**src/rtl/clk_gate_pkg.sv**
```systemverilog
// clk_gate_pkg: shared state encoding and default counter width for the clock-gate controller
package clk_gate_pkg;
  localparam int CLK_GATE_CNT_W = 8;
  typedef enum logic [1:0] {
    OFF  = 2'd0,
    WAKE = 2'd1,
    ON   = 2'd2,
    IDLE = 2'd3
  } state_t;
endpackage

```
**src/rtl/clk_gate_ctrl_if.sv**
```systemverilog
// clk_gate_ctrl_if: requester handshake plus gated-clock status between requesters and the controller
interface clk_gate_ctrl_if #(parameter int NUM_REQ = 4);
  logic [NUM_REQ-1:0] req;
  logic [NUM_REQ-1:0] ack;
  logic clk_en;
  logic clk_out;
  logic busy;
  modport master(output req, input ack, clk_en, clk_out, busy);
  modport slave(input req, output ack, clk_en, clk_out, busy);
endinterface

```
**src/rtl/clk_gate_cell.sv**
```systemverilog
// clk_gate_cell: glitch-free latch-based clock gate, enable captured only while clk_in is low
module clk_gate_cell (
  input  logic clk_in,
  input  logic en,
  output logic clk_out
);
  logic en_l;
  // latch is transparent in the low phase so enable changes never reach clk_out mid-pulse
  always_latch
    if (!clk_in) en_l = en;
  assign clk_out = clk_in & en_l;
endmodule

```
**src/rtl/clk_gate_ctrl.sv**
```systemverilog
// clk_gate_ctrl: wake/hold/idle-timeout sequencer for a gated clock domain; optional CLK_GATE_CTRL_TEST_EN adds test_en to force the clock on
module clk_gate_ctrl
  import clk_gate_pkg::*;
#(
  parameter int NUM_REQ     = 4,
  parameter int WAKE_CYCLES = 2,
  parameter int IDLE_CYCLES = 8,
  parameter int CNT_W       = CLK_GATE_CNT_W
) (
  input  logic clk_in,
  input  logic rst,
`ifdef CLK_GATE_CTRL_TEST_EN
  input  logic test_en,
`endif
  clk_gate_ctrl_if.slave bus
);
  localparam logic [CNT_W-1:0] WAKE_M1 = CNT_W'(WAKE_CYCLES - 1);
  localparam logic [CNT_W-1:0] IDLE_M1 = CNT_W'(IDLE_CYCLES - 1);
  if (WAKE_CYCLES < 1 || IDLE_CYCLES < 1) begin : g_bad_cycles
    $error("clk_gate_ctrl: WAKE_CYCLES and IDLE_CYCLES must be >= 1");
  end
  if (NUM_REQ < 1 || NUM_REQ > 16) begin : g_bad_req
    $error("clk_gate_ctrl: NUM_REQ must be 1..16");
  end
  if ((WAKE_CYCLES - 1) >= (1 << CNT_W) || (IDLE_CYCLES - 1) >= (1 << CNT_W)) begin : g_bad_cnt
    $error("clk_gate_ctrl: CNT_W too narrow for WAKE_CYCLES/IDLE_CYCLES");
  end
  state_t state;
  logic [CNT_W-1:0] cnt;
  logic fsm_en;
  logic [NUM_REQ-1:0] ack;
  logic gate_en;
  logic gclk;
  // sequencer: OFF -> WAKE (fixed run-in, never aborted) -> ON (ack mirrors req) -> IDLE (timeout back to OFF)
  always_ff @(posedge clk_in or posedge rst)
    if (rst) begin
      state  <= OFF;
      cnt    <= '0;
      fsm_en <= 1'b0;
      ack    <= '0;
    end else begin
      case (state)
        OFF:
          if (|bus.req) begin
            state  <= WAKE;
            fsm_en <= 1'b1;
            cnt    <= WAKE_M1;
          end
        WAKE:
          if (cnt == '0) state <= ON;
          else cnt <= cnt - CNT_W'(1);
        ON: begin
          ack <= bus.req;
          if (bus.req == '0) begin
            state <= IDLE;
            cnt   <= IDLE_M1;
          end
        end
        IDLE:
          if (|bus.req) state <= ON;
          else if (cnt == '0) begin
            state  <= OFF;
            fsm_en <= 1'b0;
          end else cnt <= cnt - CNT_W'(1);
        default: state <= OFF;
      endcase
    end
`ifdef CLK_GATE_CTRL_TEST_EN
  assign gate_en = fsm_en | test_en;
`else
  assign gate_en = fsm_en;
`endif
  clk_gate_cell u_cell (
    .clk_in (clk_in),
    .en     (gate_en),
    .clk_out(gclk)
  );
  assign bus.ack     = ack;
  assign bus.clk_en  = gate_en;
  assign bus.clk_out = gclk;
  assign bus.busy    = (state != OFF);
endmodule

```
**src/flat_wrapper.sv**
```systemverilog
// flat-port wrapper written by rule: the top's interface ports become plain ports
module clk_gate_ctrl_flat import clk_gate_pkg::*;
#(
  parameter int NUM_REQ     = 4,
  parameter int WAKE_CYCLES = 2,
  parameter int IDLE_CYCLES = 8,
  parameter int CNT_W       = CLK_GATE_CNT_W
)
  (clk_in, rst, bus_req, bus_ack, bus_clk_en, bus_clk_out, bus_busy);
  clk_gate_ctrl_if #(.NUM_REQ(NUM_REQ)) bus_i ();
  input  logic clk_in;
  input  logic rst;
  input wire logic [$bits(bus_i.req)-1:0] bus_req;
  output wire logic [$bits(bus_i.ack)-1:0] bus_ack;
  output wire logic [$bits(bus_i.clk_en)-1:0] bus_clk_en;
  output wire logic [$bits(bus_i.clk_out)-1:0] bus_clk_out;
  output wire logic [$bits(bus_i.busy)-1:0] bus_busy;
  assign bus_i.req = bus_req;
  assign bus_ack = bus_i.ack;
  assign bus_clk_en = bus_i.clk_en;
  assign bus_clk_out = bus_i.clk_out;
  assign bus_busy = bus_i.busy;
  clk_gate_ctrl #(.NUM_REQ(NUM_REQ), .WAKE_CYCLES(WAKE_CYCLES), .IDLE_CYCLES(IDLE_CYCLES), .CNT_W(CNT_W)) u_core (.clk_in(clk_in), .rst(rst), .bus(bus_i));
endmodule
```
**config.mk**
```make
export PLATFORM = asap7
export DESIGN_NAME = clk_gate_ctrl_flat
export DESIGN_NICKNAME = d
export VERILOG_FILES = /design/src/rtl/clk_gate_pkg.sv /design/src/rtl/clk_gate_ctrl_if.sv /design/src/rtl/clk_gate_cell.sv /design/src/rtl/clk_gate_ctrl.sv /design/src/flat_wrapper.sv
export SDC_FILE = /design/constraint.sdc
export NUM_CORES = 1
export LEC_CHECK = 0
export ABC_AREA = 1
export BUFFER_PORTS_ARGS = -buffer_cell BUFx2_ASAP7_75t_R
export CORE_UTILIZATION = 30
export CORNER = BC
export DETAILED_ROUTE_END_ITERATION = 8
export GPL_TIMING_DRIVEN = 0
export SETUP_SLACK_MARGIN = 30.0
export SLEW_MARGIN = 25
export SYNTH_ARGS = -nofsm -noshare
export SYNTH_HDL_FRONTEND = slang
export SYNTH_SLANG_ARGS = --single-unit
```
**constraint.sdc**
```tcl
# times in ps, capacitances in fF
create_clock -name clk_in -period 240 [get_ports clk_in]
set_input_delay 12 -clock clk_in [delete_from_list [all_inputs] [get_ports clk_in]]
set_output_delay 12 -clock clk_in [all_outputs]
set_load 2 [all_outputs]
```
==> results of run 1 <==
==> cells in the final DEF, fill, tap and decap left out, types with 6 or more instances in the layout <==
cell type	count
OAI21x1	8
BUFx2	24
INVx1	18
TIEHIx1	15
NOR2x1	12
DFFASRHQNx1	15
NAND2x1	15
NAND2x2	7
AOI21x1	7
AO21x1	6
==> cell families after synthesis <==
group	share of synthesized area, %
buffers and inverters	5.65
xor gates and xnor gates	3.16
other	0.287
DFF	37.4
latches	1.44
and+or+nand+nor	36.5
AOI/OAI and AO/OA	15.6
==> routing by layer <==
| metal | vias to the layer above | track usage, % |
|---|---|---|
| M1 | 408 | - |
| M2 | 524 | 8.85 |
| M3 | 42 | 7.29 |
| M4 | 16 | 1.48 |
| M5 | 0 | 2.05 |
| M6 | 0 | 0 |
| M7 | - | 0 |
==> layout make-up <==
class	instances	area [um2]	area share, %
repair buffers	17	1.24	6.44
multi-input cells	76	8.41	43.7
well taps	52	1.52	7.88
inverters	18	0.787	4.09
flip-flops and latches	16	5.90	30.7
plain buffers	1	0.0729	0.379
clock buffers	8	0.642	3.34
tie cells	15	0.656	3.41
==> power by group through the flow <==
stage          combinational (W)  sequential [W]   clock, W
3_5_place_dp           0.0000838        0.000112  0.0000180
6_report               0.0000859        0.000109   0.000104
5_1_grt                0.0000904        0.000110   0.000110
2_1_floorplan          0.0000719        0.000110  0.0000111
4_1_cts                0.0000864        0.000109   0.000105
3_3_place_gp           0.0000835        0.000112  0.0000180
==> how the worst max path moves through the flow <==
stage | cells after the start | slack (ps) | start | end
6_report | 2 | 2 | u_core.u_cell.en_l$_DLATCH_N_ | bus_clk_out
5_1_grt | 2 | -2 | u_core.u_cell.en_l$_DLATCH_N_ | bus_clk_out
4_1_cts | 2 | 1 | u_core.u_cell.en_l$_DLATCH_N_ | bus_clk_out
3_5_place_dp | 7 | 52 | u_core.cnt[4]$_DFFE_PP0P_ | u_core.state[1]$_DFFE_PP0P_
3_3_place_gp | 7 | 52 | u_core.cnt[4]$_DFFE_PP0P_ | u_core.state[1]$_DFFE_PP0P_
2_1_floorplan | 7 | 63 | u_core.cnt[4]$_DFFE_PP0P_ | u_core.state[1]$_DFFE_PP0P_
==> repair_timing <==
| item | 4_1_cts | 5_1_grt |
|---|---|---|
| gates resized for setup | 1 | 0 |
| endpoints found under the hold margin | 20 | 0 |
| setup endpoints to repair | 2 | 2 |
| hold buffers | 6 | 0 |
==> metrics by stage <==
step	std cells	hold slack, ps	utilization [%]
after floorplan	126	17.5	-
after global placement	190	36.2	36.7
after detailed placement	190	36.5	36.7
after CTS	203	1.31	38.7
after global routing	203	0.493	38.7
final	203	1.71	38.7
==> state kept, by name, indices dropped and copies added (netlist names) <==
name and count:
u_core.cnt 8, u_core.bus.ack 4, u_core.state 2, u_core.u_cell.en_l 1
u_core.bus.clk_en 1
==> worst max-delay path, stage by stage (launching register included) <==
cell and delay, ps:
DLLx1 33, AND2x2 14, BUFx3 13
==> metrics.csv, run 1 <==
stage,metric,value,unit
place,place_ws,51.6,ps
floorplanning,start_util,30.7,%
pwr,p_int,0.000186,W
final_layout,drive_gt1_share,31.1,%
pwr,power_leakage,9.71,nW
critical_path,rr_startpoint,u_core.cnt[4]$_DFFE_PP0P_,
pwr,power_switching,0.000113,W
pwr,power_density,15600,nW/um2
sta,setup_viol,0,
final_layout,fin_nets,158,
drt,wirelength_m2,101,um
status,outcome,finished clean,
synthesis,synth_area_leader_cell,DFFASRHQNx1,
drt,vias_per_cell,4.88,
clocking,cts_tree,done,
place,globalplace.congestion,0.506,
critical_path,worstPathMaxFanout,1,
clocking,clock_latency,45,ps
pwr,clkPwrFrac,34.8,%
synthesis,synth_cell_types,21,
synthesis,ys.flop_type,DFFASRHQNx1,
worst_hold_path,hp-start,bus_req[3],
synthesis,syn_area,15.2,um2
pwr,total_power,0.000299,W
sta,tns,0,ps
drt,wire_per_inst,1.19,um
synthesis,synth.top_cell.area_share,37.4,%
synthesis,synth_common_cells,"18 x INVx1, 15 x DFFASRHQNx1, 15 x NAND2x1",
place,placed_area,18.2,um2
sta,fin_skew,2.04,ps
sta,hold_viol,0,
grt,grt_pass1_wl,437,um
sta,worst_pin_slew,95.1,ps
drt,m4_length,12,um
critical_path,crit_path_start_kind,latch,
floorplanning,die_w,9.12,um
drt,drc,0,
drt,num_vias,990,
drt,drtIter0Drc,20,
drt,top_layer_used,M5,
pwr,power_frac_comb,28.7,%
final_layout,diodes,0,
sta,grt_setup_unrepaired,yes,
grt,grt_use_total,4.00,%
place,dp.final_hpwl,186,um
pwr,p_seq_share,36.5,%
drt,dr_wl_m3,115,um
worst_hold_path,min_to,u_core.bus.ack[3]$_DFFE_PP0P_,
clocking,post-cts-setup-buffers,0,
floorplanning,die_area,83.2,um2
drt,drtPass1Iterations,2,
sta,worst_slack,1.69,ps
sta,final_max_slew_viol_count,0,
pwr,switching_share,37.8,%
floorplanning,die_y,9.12,um
critical_path,worst_ep_required_time,228,ps
pwr,peakVddDrop,1.89,mV
floorplanning,io_pins,13,
synthesis,synth.most_common_cell,INVx1,
final_layout,area_growth,26.3,%
final_layout,final_area,19.2,um2
synthesis,syn_avg_cell_area,0.136,um2
sta,maxSlewHeadroom,70.3,%
synthesis,synthCells,112,
critical_path,rr_worst_depth,7,
critical_path,crit_arrival,226,ps
floorplanning,std_cell_rows,26,
place,io_buffers,12,
critical_path,end_kind,primary output,
grt,grt_pass1_vias,1008,
grt,grt_overflow_total,0,
floorplanning,fp.coreArea,49.7,um2
synthesis,ys_warn_count,1,
drt,wl,242,um
worst_hold_path,hold_path.class,in -> reg,
final_layout,nFillCells,264,
worst_hold_path,worstHoldPathCells,4,
clocking,cts.clk_slew.worst_paths,22,ps
critical_path,crit_type,latch -> out,
critical_path,r2r-end,u_core.bus.clk_en$_DFFE_PP0P_,
synthesis,async_reset_ff_share,93.8,%
grt,grt_max_degree,16,
drt,antenna_left,0,
synthesis,synth_seq_cells,16,
job,max_cap_violations,0,
critical_path,reg2reg_slack,48,ps
synthesis,synth_area_leaders,"DFFASRHQNx1 37%, NAND2x1 8.6%, NOR2x1 6.9%",
Note: power is estimated with default switching activity, not from simulation.
==> run 2, diff against run 1 <==
- CORE_UTILIZATION: 30 -> 35
- REMOVE_ABC_BUFFERS: default -> 1
==> run 2 against run 1 <==
  * Critical path depth unchanged
  * Cell count unchanged
  * Routed wire length up 9.5%
  * Critical path type unchanged
  * Worst setup slack better by 1.7 ps
  * Sequential power about the same
  * Sequential cell count unchanged
  * Largest cell class unchanged
  * Combinational power up 6.4%
  * Clock power up 7%
  * Register-to-register slack worse by 3 ps
  * Final area up 2.2%
  * Non-clock buffer count up 4
  * First-iteration DRC count down 50%
==> metrics.csv, run 2 (synthesis results as in run 1) <==
stage,metric,value,unit,change
sta,maxSlewHeadroom,68.9,%,-1.4 points
critical_path,cp_slowest_cell,DLLx1,,
grt,grt_max_degree,16,,unchanged
critical_path,end_kind,primary output,,
sta,hold_viol,0,,unchanged
floorplanning,die_y,8.59,um,-5.8%
final_layout,largestRegisters,"u_core.cnt: 8 flops, u_core.bus.ack: 4 flops, u_core.state: 2 flops",,
critical_path,slowest_delay,33,ps,about the same
final_layout,top_register,u_core.cnt,,
floorplanning,die_area,73.9,um2,-11%
pwr,p_seq_share,34.8,%,-1.7 points
sta,grt_setup_unrepaired,yes,,
grt,grt_overflow_total,0,,unchanged
clocking,cts_tree,done,,
job,max_cap_violations,0,,unchanged
drt,vias_per_cell,5.29,,+8.4%
floorplanning,io_pins,13,,unchanged
final_layout,final_cells,203,,unchanged
final_layout,diodes,0,,unchanged
sta,tns,0,ps,unchanged
floorplanning,std_cell_rows,24,,-7.7%
place,io_buffers,12,,unchanged
sta,fin_skew,3.62,ps,+1.58 ps
critical_path,worstPathMaxFanout,1,,unchanged
grt,grt_use_total,4.94,%,+0.94 points
critical_path,worst_ep_required_time,228,ps,about the same
critical_path,cp_cell_sequence,AND2x2 > BUFx3,,
final_layout,final_cell_mix,"23 x BUFx2, 18 x INVx1, 15 x NAND2x1, 15 x DFFASRHQNx1, 15 x TIEHIx1",,
drt,drtPass1Iterations,2,,unchanged
drt,drtIter0Drc,10,,-50%
place,dp.cells,185,,-2.6%
drt,wl,265,um,+9.5%
critical_path,crit_arrival,225,ps,-2 ps
sta,setup_viol,0,,unchanged
drt,antenna_left,0,,unchanged
final_layout,drive_gt1_share,32.9,%,+1.8 points
place,placed_area,18.0,um2,-1.0%
pwr,switching_share,36.4,%,-1.5 points
final_layout,mostFrequentLayoutCell,BUFx2,,
final_layout,largest_reg_flops,8,,unchanged
worst_hold_path,hp-start,bus_req[1],,
sta,hold_ws,1.86,ps,+0.157 ps
status,outcome,finished clean,,
critical_path,crit_type,latch -> out,,
grt,grt_pass1_vias,1070,,+6.2%
drt,drc,0,,unchanged
sta,final_max_slew_viol_count,0,,unchanged
pwr,power_leakage,10.6,nW,+8.8%
critical_path,rr_worst_depth,7,,unchanged
critical_path,rr_startpoint,u_core.cnt[4]$_DFFE_PP0P_,,
drt,num_vias,1073,,+8.4%
pwr,power_switching,0.000113,W,about the same
pwr,clkPwrFrac,35.8,%,+1.0 points
pwr,p_int,0.000198,W,+6.5%
critical_path,r2r-end,u_core.state[1]$_DFFE_PP0P_,,
final_layout,final_area,19.7,um2,+2.2%
grt,grt_pass1_wl,466,um,+6.6%
floorplanning,start_util,36.0,%,+5.3 points
worst_hold_path,worstHoldPathCells,4,,unchanged
worst_hold_path,hold_path.class,in -> reg,,
place,dp.final_hpwl,190,um,+1.9%
worst_hold_path,min_to,u_core.bus.ack[1]$_DFFE_PP0P_,,
critical_path,reg2reg_slack,45,ps,-3 ps
floorplanning,fp.coreArea,42.3,um2,-15%
critical_path,crit_path_start_kind,latch,,
drt,wire_per_inst,1.31,um,+9.5%
pwr,peakVddDrop,3.11,mV,+65%
final_layout,fin_nets,162,,+2.5%
pwr,power_density,15800,nW/um2,+1.8%
clocking,cts.clk_slew.worst_paths,23,ps,about the same
final_layout,area_growth,29.1,%,
clocking,clock_latency,45,ps,about the same
floorplanning,die_w,8.59,um,-5.8%
pwr,power_frac_comb,29.4,%,+0.7 points
sta,worst_pin_slew,99.7,ps,+4.56 ps
pwr,total_power,0.000311,W,+4.1%
place,globalplace.congestion,0.499,,-1.5%
-- run 2: layout make-up --
cell class	instances	area (um2)
tie	15	0.656
tap	48	1.40
timing repair buffer	22	1.79
multi-input combinational	76	8.41
inverter	18	0.787
fill	221	22.7
sequential	16	5.90
clock buffer	8	0.700
-- run 2: worst max-delay path by stage --
stage	startpoint	end	slack [ps]	cells after the start
after floorplan	u_core.state[0]$_DFFE_PP0P_	u_core.cnt[5]$_DFFE_PP0P_	41	5
after global placement	u_core.state[0]$_DFFE_PP0P_	u_core.cnt[1]$_DFFE_PP0P_	24	6
after detailed placement	u_core.state[0]$_DFFE_PP0P_	u_core.cnt[1]$_DFFE_PP0P_	24	6
after CTS	u_core.u_cell.en_l$_DLATCH_N_	bus_clk_out	2	2
after global routing	u_core.u_cell.en_l$_DLATCH_N_	bus_clk_out	-0.3	2
final	u_core.u_cell.en_l$_DLATCH_N_	bus_clk_out	3	2
-- run 2: metrics by stage --
| stage | worst slack (ps) | util (%) |
|---|---|---|
| after floorplan | 40.8 | - |
| after global placement | 24.3 | 42.6 |
| after detailed placement | 23.5 | 42.6 |
| after CTS | 2.01 | 46.4 |
| after global routing | -0.338 | 46.4 |
| final | 3.37 | 46.4 |
-- run 2: critical path, delay by kind of cell, from the launching register on --
kind / cells / cell delay, ps
latches: 1 / 33
and+or+nand+nor: 1 / 14
buffers and inverters: 1 / 13
-- run 2: power groups by stage --
stage          clock network (W)  registers, W  logic [W]
6_report                0.000111      0.000108  0.0000914
5_1_grt                 0.000117      0.000110  0.0000958
4_1_cts                 0.000113      0.000108  0.0000916
3_5_place_dp           0.0000180      0.000114  0.0000820
3_3_place_gp           0.0000180      0.000114  0.0000812
2_1_floorplan          0.0000111      0.000112  0.0000700
-- run 2: layer usage --
metal,vias up,track usage [%],wire length [um],part of all wire (%)
M7,-,0,0,0
M6,0,0,0,0
M5,0,1.67,8,3.0
M4,10,2.30,14,5.3
M3,39,9.32,131,49
M2,608,10.8,110,42
M1,416,-,-,-
-- run 2: what timing repair did --
item,CTS,global route
setup buffers,5,0
setup endpoints to repair,10,2
gates cloned,0,0
hold endpoints to repair,20,0
gates resized for setup,1,0
pin swaps,0,0
hold buffers,6,0
